This design was run with modified .lib files in place of the original ASAP7 PDK's. Gate delays, capacitances and power were changed (see the excerpt below), so these are not the results of the original ASAP7. The PDK's .lef, .gds and wire RC files are unchanged.

===== config.mk =====
export PLATFORM = asap7
export DESIGN_NAME = hc85_seq_cmp
export DESIGN_NICKNAME = d
export VERILOG_FILES = /design/src/rtl/hc85_seq_cmp.sv
export SDC_FILE = /design/constraint.sdc
export NUM_CORES = 1
export LEC_CHECK = 0
export BC_NLDM_LIB_FILES = /design/modified/asap7sc7p5t_AO_RVT_FF_nldm_211120.lib /design/modified/asap7sc7p5t_INVBUF_RVT_FF_nldm_220122.lib /design/modified/asap7sc7p5t_OA_RVT_FF_nldm_211120.lib /design/modified/asap7sc7p5t_SIMPLE_RVT_FF_nldm_211120.lib /design/modified/asap7sc7p5t_SEQ_RVT_FF_nldm_220123.lib
export BUFFER_PORTS_ARGS = -buffer_cell BUFx2_ASAP7_75t_R
export CAP_MARGIN = 20
export CORE_MARGIN = 0.5
export CORE_UTILIZATION = 55
export CORNER = BC
export CTS_CLUSTER_SIZE = 8
export DETAILED_ROUTE_END_ITERATION = 16
export PLACE_DENSITY = 0.89
export SYNTH_ARGS = -nofsm -noshare
export SYNTH_HDL_FRONTEND = slang
export SYNTH_SLANG_ARGS = --single-unit

===== constraint.sdc =====
# times in ps, capacitances in fF
create_clock -name clk -period 310 [get_ports clk]
set_clock_uncertainty 15 [all_clocks]
set_input_delay 62 -clock clk [delete_from_list [all_inputs] [get_ports clk]]
set_output_delay 62 -clock clk [all_outputs]
set_load 1 [all_outputs]

===== src/rtl/hc85_seq_cmp.sv =====
// Sequential multi-word magnitude comparator with 74HC85 cascade semantics.
// Optional macro SIGNED_CMP_EN: treat the first (MS) beat as signed two's complement.
module hc85_seq_cmp #(
  parameter  int WIDTH     = 4,
  parameter  int MAX_WORDS = 8,
  localparam int CNT_W     = $clog2(MAX_WORDS + 1)
) (
  input  logic             clk,
  input  logic             rst_n,
  input  logic             in_valid,
  output logic             in_ready,
  input  logic [WIDTH-1:0] a_word,
  input  logic [WIDTH-1:0] b_word,
  input  logic             in_last,
  input  logic [2:0]       cas_in,
  output logic             res_valid,
  input  logic             res_ready,
  output logic [2:0]       q,
  output logic [CNT_W-1:0] words,
  output logic             err
);

  typedef enum logic [1:0] {IDLE, CMP, DONE} state_t;
  typedef enum logic [1:0] {D_NONE, D_GT, D_LT} dec_t;

  localparam logic [CNT_W-1:0] MAX_CNT = CNT_W'(MAX_WORDS);
  localparam logic [CNT_W-1:0] ONE_CNT = CNT_W'(1);

  state_t           state;
  dec_t             dec;
  logic [CNT_W-1:0] cnt;

  logic             beat;
  logic             first;
  logic             gt;
  logic             lt;
  dec_t             dec_cur;
  dec_t             dec_nxt;
  logic [CNT_W-1:0] cnt_nxt;

  // All-equal operands fall back to the HC85 cascade inputs.
  function automatic logic [2:0] cascade(input logic [2:0] cas);
    logic [2:0] r;
    if (cas[1]) begin
      r = 3'b010;
    end else begin
      case ({cas[2], cas[0]})
        2'b10:   r = 3'b100;
        2'b01:   r = 3'b001;
        2'b11:   r = 3'b000;
        default: r = 3'b101;
      endcase
    end
    return r;
  endfunction

  function automatic logic [2:0] result(input dec_t d, input logic [2:0] cas);
    logic [2:0] r;
    case (d)
      D_GT:    r = 3'b100;
      D_LT:    r = 3'b001;
      default: r = cascade(cas);
    endcase
    return r;
  endfunction

  always_comb begin
    beat    = in_valid && in_ready;
    first   = (state == IDLE);
    cnt_nxt = first ? ONE_CNT : cnt + ONE_CNT;
    dec_cur = first ? D_NONE : dec;
`ifdef SIGNED_CMP_EN
    // The MS beat carries the operand sign; lower beats are plain magnitude.
    if (first) begin
      gt = $signed(a_word) > $signed(b_word);
      lt = $signed(a_word) < $signed(b_word);
    end else begin
      gt = a_word > b_word;
      lt = a_word < b_word;
    end
`else
    gt = a_word > b_word;
    lt = a_word < b_word;
`endif
    dec_nxt = dec_cur;
    if (dec_cur == D_NONE) begin
      if (gt)      dec_nxt = D_GT;
      else if (lt) dec_nxt = D_LT;
    end
  end

  always_ff @(posedge clk or negedge rst_n) begin
    if (!rst_n) begin
      state     <= IDLE;
      dec       <= D_NONE;
      cnt       <= '0;
      in_ready  <= 1'b0;
      res_valid <= 1'b0;
      q         <= 3'b000;
      words     <= '0;
      err       <= 1'b0;
    end else begin
      case (state)
        IDLE, CMP: begin
          in_ready <= 1'b1;
          if (beat) begin
            cnt   <= cnt_nxt;
            dec   <= dec_nxt;
            state <= CMP;
            if (in_last) begin
              state     <= DONE;
              in_ready  <= 1'b0;
              res_valid <= 1'b1;
              q         <= result(dec_nxt, cas_in);
              words     <= cnt_nxt;
              err       <= 1'b0;
            end else if (cnt_nxt == MAX_CNT) begin
              // Overrun: the stream never terminated within MAX_WORDS beats.
              state     <= DONE;
              in_ready  <= 1'b0;
              res_valid <= 1'b1;
              q         <= 3'b000;
              words     <= MAX_CNT;
              err       <= 1'b1;
            end
          end
        end
        DONE: begin
          if (res_ready) begin
            res_valid <= 1'b0;
            in_ready  <= 1'b1;
            state     <= IDLE;
          end
        end
        default: begin
          state    <= IDLE;
          in_ready <= 1'b0;
        end
      endcase
    end
  end

endmodule


===== asap7_excerpts/config.mk =====
# From asap7/config.mk (excerpt)
# The design's config.mk overrides what is set with ?=.
export DONT_USE_CELLS          = *x1p*_ASAP7* *xp*_ASAP7*
export DONT_USE_CELLS          += SDF* ICG*
export IO_PLACER_H             ?= M4
export IO_PLACER_V             ?= M5
export MIN_ROUTING_LAYER       ?= M2
export MIN_CLK_ROUTING_LAYER   ?= M4
export MAX_ROUTING_LAYER       ?= M7

===== asap7_excerpts/tech.lef =====
# From asap7/lef/asap7_tech_1x_201209.lef (excerpt)
LAYER M1
  TYPE ROUTING ;
  DIRECTION VERTICAL ;
  PITCH 0.036 ;
  WIDTH 0.018 ;
END M1
LAYER M2
  TYPE ROUTING ;
  DIRECTION HORIZONTAL ;
  WIDTH 0.018 ;
  PITCH 0.045 0.036 ;
END M2
LAYER M3
  TYPE ROUTING ;
  DIRECTION VERTICAL ;
  PITCH 0.036 ;
  WIDTH 0.018 ;
END M3
LAYER M4
  TYPE ROUTING ;
  DIRECTION HORIZONTAL ;
  PITCH 0.048 ;
  WIDTH 0.024 ;
END M4
LAYER M5
  TYPE ROUTING ;
  DIRECTION VERTICAL ;
  PITCH 0.048 ;
  WIDTH 0.024 ;
END M5
LAYER M6
  TYPE ROUTING ;
  DIRECTION HORIZONTAL ;
  PITCH 0.064 ;
  WIDTH 0.032 ;
END M6
LAYER M7
  TYPE ROUTING ;
  DIRECTION VERTICAL ;
  PITCH 0.064 ;
  WIDTH 0.032 ;
  TYPE ROUTING ;
  DIRECTION VERTICAL ;
END M7
# From asap7/lef/asap7sc7p5t_28_R_1x_220121a.lef (excerpt)
SITE asap7sc7p5t
  CLASS CORE ;
  SIZE 0.054 BY 0.270 ;
END asap7sc7p5t

===== asap7_excerpts/setRC.tcl =====
# From asap7/setRC.tcl (excerpt)
# kohm/um and fF/um, for estimates until the routed wires are extracted.
set_layer_rc -layer M2 -resistance 4.62311E-02 -capacitance 1.84542E-01
set_layer_rc -layer M3 -resistance 3.63251E-02 -capacitance 1.53955E-01
set_layer_rc -layer M4 -resistance 2.03083E-02 -capacitance 1.89434E-01
set_layer_rc -layer M5 -resistance 1.93005E-02 -capacitance 1.71593E-01
set_layer_rc -layer M6 -resistance 1.18619E-02 -capacitance 1.76146E-01
set_layer_rc -layer M7 -resistance 1.25311E-02 -capacitance 1.47030E-01
set_wire_rc -signal -resistance 3.23151E-02 -capacitance 1.73323E-01
set_wire_rc -clock -resistance 5.13971E-02 -capacitance 1.44549E-01

===== asap7_excerpts/modified/cells.lib =====
/* Modified .lib (not the original ASAP7 values) */
/* An excerpt, not the whole library; the values are the modified ones that the flow read. It holds,
   for a selection of cell families, the type with the most total area after synthesis (run 1). Some
   cells of the worst setup path after layout (run 1) are included. Delay tables are given for some
   arcs of that path, cut to the rows and columns near its slews and loads. Further tables are
   examples, with their first few index points only. All files have the units and conditions of the
   first. Everything else is left out. */
/* /design/modified/asap7sc7p5t_AO_RVT_FF_nldm_211120.lib (modified) */
library (asap7sc7p5t_AO_RVT_FF_nldm_211120) {
  delay_model : table_lookup;
  capacitive_load_unit (1,ff);
  leakage_power_unit : "1pW";
  time_unit : "1ps";
  voltage_unit : "1V";
  input_threshold_pct_fall : 50;
  input_threshold_pct_rise : 50;
  nom_voltage : 0.77;
  output_threshold_pct_fall : 50;
  output_threshold_pct_rise : 50;
  slew_lower_threshold_pct_fall : 10;
  slew_lower_threshold_pct_rise : 10;
  slew_upper_threshold_pct_fall : 90;
  slew_upper_threshold_pct_rise : 90;
  lu_table_template (delay_template_7x7_x1) {
    variable_1 : input_net_transition;
    variable_2 : total_output_net_capacitance;
  }
  power_lut_template (power_template_7x7_x1) {
    variable_1 : input_transition_time;
    variable_2 : total_output_net_capacitance;
  }
  cell (AO21x1_ASAP7_75t_R) {
    area : 0.08748;
    leakage_power () {
      value : 210.779;
    }
    pin (Y) {
      direction : output;
      function : "(A1 * A2) + (B)";
      timing () {
        related_pin : "A1";
        timing_sense : positive_unate;
        timing_type : combinational;
        cell_rise (delay_template_7x7_x1) {
          index_1 ("5, 10, 20");
          index_2 ("0.72, 1.44, 2.88");
          values ( \
            "13.5361, 16.0332, 20.5059", \
            "14.4999, 17.0011, 21.4678", \
            "16.0956, 18.6426, 23.1569" \
          );
        }
      }
      internal_power () {
        related_pin : "B";
        when : "(!A1 * !A2)";
        rise_power (power_template_7x7_x1) {
          index_1 ("5, 10, 20");
          index_2 ("0.72, 1.44");
          values ( \
            "0.150721, 0.157812", \
            "0.143484, 0.149319", \
            "0.139247, 0.144536" \
          );
        }
      }
    }
    pin (A1) {
      direction : input;
      capacitance : 0.545607;
    }
    pin (A2) {
      direction : input;
      capacitance : 0.558072;
    }
    pin (B) {
      direction : input;
      capacitance : 0.558327;
    }
  }
}
/* /design/modified/asap7sc7p5t_INVBUF_RVT_FF_nldm_220122.lib (modified) */
library (asap7sc7p5t_INVBUF_RVT_FF_nldm_211120) {
  lu_table_template (delay_template_7x7_x1) {
    variable_1 : input_net_transition;
    variable_2 : total_output_net_capacitance;
  }
  cell (BUFx3_ASAP7_75t_R) {
    area : 0.08748;
    leakage_power () {
      value : 259.625;
    }
    pin (Y) {
      direction : output;
      function : "A";
      timing () {
        related_pin : "A";
        timing_sense : positive_unate;
        timing_type : combinational;
        cell_rise (delay_template_7x7_x1) {
          index_1 ("5, 10");
          index_2 ("1.44, 2.88, 5.76");
          values ( \
            "14.0349, 16.0575, 19.5639", \
            "15.8846, 17.8809, 21.3739" \
          );
        }
      }
    }
    pin (A) {
      direction : input;
      capacitance : 0.693513;
    }
  }
  cell (INVx1_ASAP7_75t_R) {
    area : 0.04374;
    leakage_power () {
      value : 44.358;
    }
    pin (Y) {
      direction : output;
      function : "!A";
      timing () {
        related_pin : "A";
        timing_sense : negative_unate;
        timing_type : combinational;
        cell_rise (delay_template_7x7_x1) {
          index_1 ("5, 10, 20");
          index_2 ("0.72, 1.44");
          values ( \
            "5.0451, 6.96343", \
            "6.48081, 8.59696", \
            "8.51261, 11.3235" \
          );
        }
      }
    }
    pin (A) {
      direction : input;
      capacitance : 0.55381;
    }
  }
}
/* /design/modified/asap7sc7p5t_OA_RVT_FF_nldm_211120.lib (modified) */
library (asap7sc7p5t_OA_RVT_FF_nldm_211120) {
  lu_table_template (delay_template_7x7_x1) {
    variable_1 : input_net_transition;
    variable_2 : total_output_net_capacitance;
  }
  cell (OA21x2_ASAP7_75t_R) {
    area : 0.10206;
    leakage_power () {
      value : 162.198;
    }
    pin (Y) {
      direction : output;
      function : "(A1 * B) + (A2 * B)";
    }
    pin (A1) {
      direction : input;
      capacitance : 0.43285;
    }
    pin (A2) {
      direction : input;
      capacitance : 0.453943;
    }
    pin (B) {
      direction : input;
      capacitance : 0.445425;
    }
  }
  cell (OAI21x1_ASAP7_75t_R) {
    area : 0.11664;
    pin (Y) {
      direction : output;
      function : "(!A1 * !A2) + (!B)";
      timing () {
        related_pin : "A2";
        timing_sense : negative_unate;
        timing_type : combinational;
        cell_fall (delay_template_7x7_x1) {
          index_1 ("10, 20, 40, 80");
          index_2 ("5.76, 11.52");
          values ( \
            "16.2894, 27.0674", \
            "18.1976, 28.9822", \
            "21.4573, 32.8566", \
            "26.3829, 39.3637" \
          );
        }
      }
    }
    pin (A1) {
      direction : input;
      capacitance : 0.867447;
    }
    pin (A2) {
      direction : input;
      capacitance : 0.755244;
    }
    pin (B) {
      direction : input;
      capacitance : 0.965223;
    }
  }
}
/* /design/modified/asap7sc7p5t_SIMPLE_RVT_FF_nldm_211120.lib (modified) */
library (asap7sc7p5t_SIMPLE_RVT_FF_nldm_250407) {
  lu_table_template (delay_template_7x7) {
    variable_1 : input_net_transition;
    variable_2 : total_output_net_capacitance;
  }
  power_lut_template (power_template_7x7) {
    variable_1 : input_transition_time;
    variable_2 : total_output_net_capacitance;
  }
  cell (AND2x2_ASAP7_75t_R) {
    area : 0.08748;
    cell_leakage_power : 238.527;
    leakage_power () {
      value : 238.527;
    }
    pin (Y) {
      direction : output;
      function : "(A * B)";
    }
    pin (A) {
      direction : input;
      capacitance : 0.412835;
    }
    pin (B) {
      direction : input;
      capacitance : 0.421218;
    }
  }
  cell (AND3x1_ASAP7_75t_R) {
    area : 0.08748;
    pin (Y) {
      direction : output;
      function : "(A * B * C)";
      timing () {
        related_pin : "C";
        timing_sense : positive_unate;
        timing_type : combinational;
        cell_rise (delay_template_7x7) {
          index_1 ("40, 80, 160");
          index_2 ("1.44, 2.88, 5.76");
          values ( \
            "29.9668, 35.7812, 46.1878", \
            "33.4802, 39.3412, 49.8181", \
            "38.3549, 44.4897, 55.1878" \
          );
        }
      }
    }
    pin (A) {
      direction : input;
      capacitance : 0.476925;
    }
    pin (B) {
      direction : input;
      capacitance : 0.447086;
    }
    pin (C) {
      direction : input;
      capacitance : 0.471154;
    }
  }
  cell (NAND2x1_ASAP7_75t_R) {
    area : 0.08748;
    cell_leakage_power : 102.962;
    leakage_power () {
      value : 102.962;
    }
    pin (Y) {
      direction : output;
      function : "(!A) + (!B)";
      timing () {
        related_pin : "A";
        timing_sense : negative_unate;
        timing_type : combinational;
        cell_rise (delay_template_7x7) {
          index_1 ("20, 40");
          index_2 ("0.72, 1.44");
          values ( \
            "21.3921, 25.5622", \
            "28.697, 34.0563" \
          );
        }
      }
      internal_power () {
        related_pin : "B";
        rise_power (power_template_7x7) {
          index_1 ("5, 10, 20");
          index_2 ("0.72, 1.44, 2.88");
          values ( \
            "0.344459, 0.376605, 0.406018", \
            "0.314167, 0.342057, 0.374497", \
            "0.303458, 0.320143, 0.342527" \
          );
        }
      }
    }
    pin (A) {
      direction : input;
      capacitance : 0.755286;
    }
    pin (B) {
      direction : input;
      capacitance : 0.756385;
    }
  }
  cell (NOR3x2_ASAP7_75t_R) {
    area : 0.2916;
    cell_leakage_power : 219.16;
    leakage_power () {
      value : 219.16;
    }
    pin (Y) {
      direction : output;
      function : "(!A * !B * !C)";
      timing () {
        related_pin : "A";
        timing_sense : negative_unate;
        timing_type : combinational;
        cell_rise (delay_template_7x7) {
          index_1 ("5, 10, 20");
          index_2 ("1.44, 2.88, 5.76");
          values ( \
            "12.0451, 15.6872, 22.642", \
            "14.4541, 18.1129, 25.0996", \
            "17.4932, 22.2956, 30.234" \
          );
        }
      }
    }
    pin (A) {
      direction : input;
      capacitance : 2.20436;
    }
    pin (B) {
      direction : input;
      capacitance : 2.15493;
    }
    pin (C) {
      direction : input;
      capacitance : 2.00023;
    }
  }
  cell (OR3x1_ASAP7_75t_R) {
    area : 0.08748;
    cell_leakage_power : 88.8242;
    leakage_power () {
      value : 88.8242;
    }
    pin (Y) {
      direction : output;
      function : "(A) + (B) + (C)";
      timing () {
        related_pin : "A";
        timing_sense : positive_unate;
        timing_type : combinational;
        cell_rise (delay_template_7x7) {
          index_1 ("5, 10");
          index_2 ("0.72, 1.44, 2.88");
          values ( \
            "12.2822, 14.8413, 19.6379", \
            "14.0124, 16.5747, 21.3806" \
          );
        }
      }
    }
    pin (A) {
      direction : input;
      capacitance : 0.588326;
    }
    pin (B) {
      direction : input;
      capacitance : 0.551868;
    }
    pin (C) {
      direction : input;
      capacitance : 0.581641;
    }
  }
  cell (TIEHIx1_ASAP7_75t_R) {
    area : 0.04374;
    cell_leakage_power : 1.70375;
    leakage_power () {
      value : 1.70375;
    }
    pin (H) {
      direction : output;
      function : "1";
    }
  }
  cell (XNOR2x1_ASAP7_75t_R) {
    area : 0.17496;
    cell_leakage_power : 290.508;
    leakage_power () {
      value : 290.508;
    }
    pin (Y) {
      direction : output;
      function : "(A * B) + (!A * !B)";
      timing () {
        related_pin : "A";
        timing_sense : non_unate;
        timing_type : combinational;
        cell_rise (delay_template_7x7) {
          index_1 ("5, 10");
          index_2 ("0.72, 1.44");
          values ( \
            "10.8977, 13.8096", \
            "13.2029, 16.0599" \
          );
        }
      }
    }
    pin (A) {
      direction : input;
      capacitance : 1.42904;
    }
    pin (B) {
      direction : input;
      capacitance : 1.44435;
    }
  }
}
/* /design/modified/asap7sc7p5t_SEQ_RVT_FF_nldm_220123.lib (modified) */
library (asap7sc7p5t_SEQ_RVT_FF_nldm_220123) {
  lu_table_template (delay_template_7x7) {
    variable_1 : input_net_transition;
    variable_2 : total_output_net_capacitance;
  }
  power_lut_template (passive_power_template_7x1) {
    variable_1 : input_transition_time;
  }
  cell (DFFASRHQNx1_ASAP7_75t_R) {
    area : 0.37908;
    leakage_power () {
      value : 286.006;
    }
    pin (QN) {
      direction : output;
      function : "IQN";
      timing () {
        related_pin : "CLK";
        timing_sense : non_unate;
        timing_type : rising_edge;
        cell_fall (delay_template_7x7) {
          index_1 ("10, 20, 40");
          index_2 ("2.88, 5.76, 11.52, 23.04");
          values ( \
            "74.3735, 89.2043, 113.129, 155.8", \
            "78.6926, 93.5242, 117.444, 160.108", \
            "85.0645, 99.9081, 123.843, 166.559" \
          );
        }
      }
    }
    pin (CLK) {
      direction : input;
      capacitance : 0.347175;
      internal_power () {
        when : "(!D * !RESETN * !SETN * !QN)";
        rise_power (passive_power_template_7x1) {
          index_1 ("5, 10");
          values ( \
            "0.585375, 0.576905" \
          );
        }
      }
    }
    pin (D) {
      direction : input;
      capacitance : 0.430166;
    }
    pin (RESETN) {
      direction : input;
      capacitance : 0.554007;
    }
    pin (SETN) {
      direction : input;
      capacitance : 0.803477;
    }
    ff (IQN,IQNN) {
      clear : "!SETN";
      clocked_on : "CLK";
      next_state : "!D";
      preset : "!RESETN";
    }
  }
}

Results with the modified .lib:
# Cells and area after synthesis (run 1), for the excerpt's cell types
[synth_cells_by_type]
columns = ["lib_cell", "n", "area_um2"]
rows = [
  ["DFFASRHQNx1", 18, 6.823],
  ["AO21x1", 13, 1.137],
  ["NAND2x1", 11, 0.962],
  ["OA21x2", 9, 0.919],
  ["INVx1", 20, 0.875],
  ["XNOR2x1", 4, 0.700],
  ["AND2x2", 6, 0.525],
  ["OR3x1", 5, 0.437],
  ["OAI21x1", 3, 0.350],
  ["NOR3x2", 1, 0.292],
  ["AND3x1", 3, 0.262],
  ["BUFx3", 1, 0.087],
  ["TIEHIx1", 1, 0.044],
  ["other types (16)", 22, 3.106],
  ["total", 117, 16.519],
]

# Slew, load and delay along the final worst setup path (run 1)
# With extracted wires. A load is pins plus wire; the timer also models wire resistance, so a delay can differ from the table's value at that load.
[layout_launch]
kind = "reg2reg"
launch_clk_at_ps = 37.0
[layout_path_arcs]
columns = ["lib_cell", "arc", "edge_in_out", "wire_delay_in_ps", "in_slew_ps", "load_fF", "arc_delay_ps", "out_arrival_ps"]
rows = [
  ["DFFASRHQNx1", "CLK -> QN", "rise -> fall", 0.0, 20.9, 6.29, 95.5, 132.5],
  ["NAND2x1", "B -> Y", "fall -> rise", 1.4, 68.5, 1.95, 41.4, 175.3],
  ["AND3x1", "C -> Y", "rise -> rise", 0.2, 48.1, 1.90, 32.5, 208.0],
  ["OAI21x1", "A2 -> Y", "rise -> fall", 0.1, 21.5, 7.22, 20.6, 228.7],
  ["NAND2x1", "A -> Y", "fall -> rise", 1.0, 38.4, 1.12, 31.0, 260.7],
]
[layout_path_end]
arrival_time_ps = 260.9
t_required_ps = 313.0
slack_ps = 52.2

Results with the modified .lib:
==> results of run 1 <==
worst max path at each step:
| stage | slack, ps | depth (start not counted) | from | to |
|---|---|---|---|---|
| 3_3_place_gp | 61 | 5 | state[1]$_DFFE_PN0P_ | q[0]$_DFFE_PN0P_ |
| 2_1_floorplan | 75 | 5 | cnt[0]$_DFFE_PN0P_ | in_ready$_DFFE_PN0P_ |
| 4_1_cts | 55 | 4 | state[1]$_DFFE_PN0P_ | state[1]$_DFFE_PN0P_ |
| 6_report | 52 | 4 | state[1]$_DFFE_PN0P_ | state[1]$_DFFE_PN0P_ |
| 5_1_grt | 46 | 5 | state[1]$_DFFE_PN0P_ | q[1]$_DFFE_PN0P_ |
| 3_5_place_dp | 57 | 4 | state[1]$_DFFE_PN0P_ | state[1]$_DFFE_PN0P_ |
report_power, final:
group / switching (mW) / internal (mW) / leakage, nW
clock: 0.0217 / 0.0416 / 0.454
sequential: 0.0293 / 0.218 / 3.00
combinational: 0.0799 / 0.161 / 14.1
synthesized netlist by cell type (3+ instances only):
library cell | n | share of area
AND3x1_ASAP7_75t_R | 3 | 0.016
NAND2x1_ASAP7_75t_R | 11 | 0.058
OR3x1_ASAP7_75t_R | 5 | 0.026
DFFASRHQNx1_ASAP7_75t_R | 18 | 0.41
AO32x1_ASAP7_75t_R | 4 | 0.028
AND2x2_ASAP7_75t_R | 6 | 0.032
OAI21x1_ASAP7_75t_R | 3 | 0.021
OA21x2_ASAP7_75t_R | 9 | 0.056
AO21x1_ASAP7_75t_R | 13 | 0.069
INVx1_ASAP7_75t_R | 20 | 0.053
XNOR2x1_ASAP7_75t_R | 4 | 0.042
cells in the final DEF, fill, tap and decap left out, drive strengths merged:
cell	n
OAI21	3
AND3	4
AO32	4
XNOR2	4
TIEHI	18
OA22	1
AND4	1
NOR3	1
AO221	2
OR3	5
NOR2	1
OR2	1
AND2	6
BUF	30
OA21	9
INV	21
AO31	1
DFFASRHQN	18
AO21	13
AOI21	1
OAI22	2
AOI22	1
OA31	2
NAND2	11
XOR2	1
AO22	2
cell families after synthesis:
kind of cell,count (synthesis),share of synthesized area
and+or+nand+nor,30,0.179
xor gates and xnor gates,5,0.0521
other,1,0.00265
DFF,18,0.413
AOI/OAI and AO/OA,41,0.291
buffers and inverters,22,0.0618
metal layers:
layer,wire (µm),GRT usage
M6,0,0
M5,11,0.0330
M3,150,0.191
M4,21,0.0160
M7,0,0
M2,93,0.183
cell type report:
cell class,instances,area share
multi-input cells,76,0.420
flip-flops and latches,18,0.332
tie cells,18,0.0383
repair buffers,26,0.0921
well taps,40,0.0567
inverters,21,0.0454
clock buffers,4,0.0163
timing repair:
item | CTS | global route
hold buffers | 0 | 1
endpoints found under the hold margin | 0 | 6
setup buffers | 0 | 0
flip-flops by register name (all words and copies together), names as in the netlist:
register,count
cnt,4
words,4
q,3
dec,2
state,2
err,1
in_ready,1
res_valid,1
==> results.sh, run 1 <==
export IMPL_status="completed"
export IMPL_place_area_um2=20.2
export IMPL_insertion_delay_of_the_later_clocked_pin_in_the_worst_skew_pair_ps=38
export IMPL_largest_net_degree_at_the_start_of_global_routing=19
export IMPL_max_clock_freq_ghz=3.88
export IMPL_grt_pass1_wl_um=466
export IMPL_ys_ff_latch=18
export IMPL_via_density_per_instance=5.90
export IMPL_io_buffer_count=25
export IMPL_critical_path_most_common_cell="NAND2x1_ASAP7_75t_R"
export IMPL_core_um2=29.2
export IMPL_layout_drive_gt1_share=0.337
export IMPL_post_synthesis_cell_count=117
export IMPL_required_ps=313
export IMPL_fin_hold_ws_ps=13.3
export IMPL_worstPathCellList="NAND2x1 -> AND3x1 -> OAI21x1 -> NAND2x1"
export IMPL_setup_ws_ps=52.2
export IMPL_die_width_um=6.48
export IMPL_finalCoreUtilization=0.706
export IMPL_die_area_um2=42.0
export IMPL_leakage_dissipation_nw=17.6
export IMPL_tns_ps=0
export IMPL_dp_hpwl_um=224
export IMPL_core_rowCount=20
export IMPL_rr_startpoint="state[1]$_DFFE_PN0P_"
export IMPL_postCtsResizedCells=0
export IMPL_finalHoldViolCount=0
export IMPL_numCtsBuffers=3
export IMPL_final_design_area_no_fill_um2=20.6
export IMPL_cp_top_family="simple AND/OR/NAND/NOR gates"
export IMPL_final_period_utilization=0.832
export IMPL_drt_total_wl_um=276
export IMPL_synth_ff_type="DFFASRHQNx1_ASAP7_75t_R"
export IMPL_ctsRootBufferMaster="BUFx2_ASAP7_75t_R"
export IMPL_cts_reportedPaths_clkPinSlew_ps=23
export IMPL_drt_iter0_markers=27
export IMPL_cp_max_fo=10
export IMPL_reg_to_reg_critical_path_endpoint="state[1]$_DFFE_PN0P_"
export IMPL_fillCellCount=144
export IMPL_wl_per_cell_um=1.36
export IMPL_max_cap_violations=0
export IMPL_cts_h_tree_lvls=1
export IMPL_grt_ovfl_total=0
export IMPL_grt_util_all_layers=0.0865
export IMPL_reg2regPathDepth=4
export IMPL_worst_slew_pin_slew_ps=73.8
export IMPL_report_power_total_mw=0.551
export IMPL_r2r_setup_slack_ps=52
export IMPL_end_kind="flop"
export IMPL_post_synthesis_instance_area_um2=16.5
export IMPL_drc=0
export IMPL_clock_sinks=18
export IMPL_slew_headroom=0.769
export IMPL_num_vias=1197
export IMPL_place_congestion=0.504
export IMPL_setup_viol=0
export IMPL_io_pin_count=26
export IMPL_holdCritPathClass="primary input to asynchronous set/reset pin"
export IMPL_worstSetupStartpointType="flop"
export IMPL_cp_slowest_stage_delay_ps=96
export IMPL_critPathKind="flop to flop"
export IMPL_async_reset_ff_frac=1.00
export IMPL_arrival_ps=261
export IMPL_diodes=0
export IMPL_yosysSeqAreaShare=0.413
export IMPL_post_place_cells=198
export IMPL_worst_path_buf_inv=0
export IMPL_first_global_vias=1154
export IMPL_synthDistinctLibCells=29
export IMPL_layout_area_overhead_vs_synth_pct=24.5
export IMPL_ant_nets=0
export IMPL_firstDrtPassIters=2
export IMPL_die_y_um=6.48
export IMPL_cts_tree="built"
export IMPL_multiInputGateArea_um2=8.63
export IMPL_num_nets_final=180
export IMPL_floorplan_initialDensity=0.566
export IMPL_stdcell_count=203
export IMPL_dp_worst_setup_slack_ps=57.0
export IMPL_clockBufferDepth=2
export IMPL_seqCellArea_um2=6.82
export IMPL_finalWorstPathRequiredPeriod_ps=258
export IMPL_unrepaired_setup_endpoints_after_global_routing="false"
export IMPL_yosysWarningCount=1
export IMPL_power_density_nw_per_um2=26800
export IMPL_ir_drop_mv=13.2
export IMPL_finalMaxSlewViolations=0
export IMPL_critPathSlowestCell="DFFASRHQNx1_ASAP7_75t_R"
export IMPL_post_synth_cell_area_avg_um2=0.141
Note: power is estimated with default switching activity, not from simulation.
==> run 2: changes to the inputs <==
Settings changed: ABC_AREA set to 1, PLACE_DENSITY 0.89 to 0.88.
Clock period 310 ps to 240 ps, I/O delays scaled along.
Results with the modified .lib:
==> run 2 against run 1 <==
Critical path type unchanged. Sequential cell count unchanged. Via count grew 8.7%. Sequential share of layout area is 1.9 points lower. Critical path depth up 3. Utilization rose by 2.1 points.
==> results.sh, run 2 <==
export IMPL_status="completed"
export IMPL_dp_hpwl_um=241
export IMPL_io_buffer_count=25
export IMPL_worstSetupStartpointType="flop"
export IMPL_critPathKind="flop to flop"
export IMPL_ys_ff_latch=18
export IMPL_post_synthesis_instance_area_um2=17.3
export IMPL_required_ps=247
export IMPL_post_place_cells=219
export IMPL_setup_viol=0
export IMPL_place_area_um2=21.0
export IMPL_clockBufferDepth=2
export IMPL_ir_drop_mv=18.1
export IMPL_core_um2=30.0
export IMPL_netlist_top_cells_count="34 x INVx1_ASAP7_75t_R, 24 x OAI21x1_ASAP7_75t_R, 18 x DFFASRHQNx1_ASAP7_75t_R"
export IMPL_layout_area_overhead_vs_synth_pct=26.2
export IMPL_synthDominantCellAreaShare=0.395
export IMPL_grt_pass1_wl_um=520
export IMPL_die_area_um2=43.7
export IMPL_async_reset_ff_frac=1.00
export IMPL_core_rowCount=20
export IMPL_end_kind="flop"
export IMPL_final_period_utilization=0.986
export IMPL_grt_ovfl_total=0
export IMPL_via_density_per_instance=5.71
export IMPL_arrival_ps=243
export IMPL_die_width_um=6.61
export IMPL_post_synth_cell_area_avg_um2=0.126
export IMPL_most_frequent_cells_in_the_layout="34 x INVx1_ASAP7_75t_R, 30 x BUFx2_ASAP7_75t_R, 24 x OAI21x1_ASAP7_75t_R, 18 x DFFASRHQNx1_ASAP7_75t_R, 18 x TIEHIx1_ASAP7_75t_R"
export IMPL_largest_net_degree_at_the_start_of_global_routing=19
export IMPL_finalMaxSlewViolations=0
export IMPL_firstDrtPassIters=3
export IMPL_worst_slew_pin_slew_ps=52.3
export IMPL_diodes=0
export IMPL_wl_per_cell_um=1.35
export IMPL_finalHoldViolCount=0
export IMPL_drt_iter0_markers=30
export IMPL_layout_cells_most_common="INVx1_ASAP7_75t_R"
export IMPL_final_design_area_no_fill_um2=21.8
export IMPL_first_global_vias=1252
export IMPL_grt_util_all_layers=0.0937
export IMPL_num_nets_final=205
export IMPL_synth_top_area_cell="DFFASRHQNx1_ASAP7_75t_R"
export IMPL_leakage_dissipation_nw=18.4
export IMPL_numCtsBuffers=3
export IMPL_ctsRootBufferMaster="BUFx2_ASAP7_75t_R"
export IMPL_slew_headroom=0.836
export IMPL_library_cell_with_the_highest_instance_count_after_synthesis="INVx1_ASAP7_75t_R"
export IMPL_fillCellCount=161
export IMPL_holdCritPathClass="primary input to flop"
export IMPL_io_pin_count=26
export IMPL_yosysWarningCount=1
export IMPL_drt_total_wl_um=307
export IMPL_layout_top_registers="cnt: 4 flops, words: 4 flops, q: 3 flops"
export IMPL_ant_nets=0
export IMPL_max_cap_violations=0
export IMPL_power_density_nw_per_um2=35500
export IMPL_cts_reportedPaths_clkPinSlew_ps=22
export IMPL_cts_tree="built"
export IMPL_finalWorstPathRequiredPeriod_ps=237
export IMPL_layout_drive_gt1_share=0.271
export IMPL_cp_max_fo=14
export IMPL_stdcell_count=228
export IMPL_die_y_um=6.61
export IMPL_drc=0
export IMPL_floorplan_initialDensity=0.576
export IMPL_synthDistinctLibCells=21
export IMPL_max_clock_freq_ghz=4.23
export IMPL_clock_sinks=18
export IMPL_insertion_delay_of_the_later_clocked_pin_in_the_worst_skew_pair_ps=37
export IMPL_post_synthesis_cell_count=137
export IMPL_num_vias=1301
export IMPL_synth_top_cells_by_area="DFFASRHQNx1_ASAP7_75t_R 39%, OAI21x1_ASAP7_75t_R 16%, INVx1_ASAP7_75t_R 8.6%"
export IMPL_synth_ff_type="DFFASRHQNx1_ASAP7_75t_R"
export IMPL_cts_h_tree_lvls=1
export IMPL_yosysSeqAreaShare=0.395
export IMPL_place_congestion=0.506
==> run 2: cell count changes after synthesis, moves of 3 or more <==
cell and change:
OAI21x1_ASAP7_75t_R +21, AO32x1_ASAP7_75t_R -4, INVx1_ASAP7_75t_R +14, NOR2x1_ASAP7_75t_R +8, OAI22x1_ASAP7_75t_R +4, AOI21x1_ASAP7_75t_R +3
XNOR2x1_ASAP7_75t_R -4, NAND2x1_ASAP7_75t_R -3, OA21x2_ASAP7_75t_R -9, OR3x1_ASAP7_75t_R -3
==> run 2: repair_timing <==
| action | CTS | global route |
|---|---|---|
| setup buffers | 0 | 3 |
| resized for setup | 0 | 1 |
| endpoints found under the setup margin | 0 | 2 |
| endpoints found under the hold margin | 18 | 9 |
| hold buffers | 1 | 1 |
==> run 2: final timing paths <==
kind / cells past startpoint / startpoint / slack (ps) / end
setup / recovery: 7 / in_ready$_DFFE_PN0P_ / 3 / state[0]$_DFFE_PN0P_
hold / removal: 4 / cas_in[2] / 3 / q[0]$_DFFE_PN0P_
setup reg to reg: 7 / in_ready$_DFFE_PN0P_ / 3 / state[0]$_DFFE_PN0P_
hold reg to reg: 1 / words[0]$_DFFE_PN0P_ / 36 / words[0]$_DFFE_PN0P_
max in group asynchronous: 3 / rst_n / 180 / cnt[0]$_DFFE_PN0P_
min in group asynchronous: 3 / rst_n / 15 / res_valid$_DFFE_PN0P_
==> run 2: area by class of cell <==
type	count	area [µm²]	share of cell area
Inverter	38	1.76	0.0808
Sequential cell	18	6.82	0.313
Clock buffer	4	0.335	0.0154
Timing Repair Buffer	31	2.32	0.106
Tie cell	18	0.787	0.0361
Multi-Input combinational cell	79	8.63	0.395
Tap cell	40	1.17	0.0534
==> run 2: cells by family after synthesis <==
group | Yosys count | share of synthesized area
XOR/XNOR | 1 | 0.00927
AO/OA/AOI/OAI | 46 | 0.300
flip-flops | 18 | 0.395
buffers and inverters | 39 | 0.107
AND/OR/NAND/NOR | 32 | 0.186
other | 1 | 0.00253
==> run 2: routing by layer <==
metal	wire, µm	global-route usage	up-vias
M3	160	0.195	85
M1	-	-	514
M6	0	0	0
M7	0	0	-
M2	112	0.221	686
M4	27	0.0256	16
M5	6	0.0172	0
==> run 2: stage by stage <==
step | worst slack [ps] | setup TNS (ps) | util | total power [mW] | hold WS (ps)
after floorplan | 8.08 | 0 | - | 0.591 | 6.97
final | 3.39 | 0 | 0.727 | 0.776 | 3.19
after global routing | -0.441 | -0.441 | 0.727 | 0.798 | 2.34
after CTS | 4.08 | 0 | 0.714 | 0.752 | 0.606
after detailed placement | 6.76 | 0 | 0.700 | 0.675 | 29.5
after global placement | 13.7 | 0 | 0.700 | 0.669 | 29.1
==> run 2: where the power goes <==
group / internal, mW / total, mW / switching [mW]
sequential: 0.298 / 0.334 / 0.0356
clock: 0.0537 / 0.0810 / 0.0274
combinational: 0.221 / 0.361 / 0.140
==> run 2: critical path, cell delays in order, from the launching register on <==
cell and delay (ps):
DFFASRHQNx1_ASAP7_75t_R 76, INVx3_ASAP7_75t_R 7, AND3x4_ASAP7_75t_R 33, AND2x4_ASAP7_75t_R 28, INVx2_ASAP7_75t_R 6, OAI21x1_ASAP7_75t_R 19, INVx4_ASAP7_75t_R 12, AND2x4_ASAP7_75t_R 18
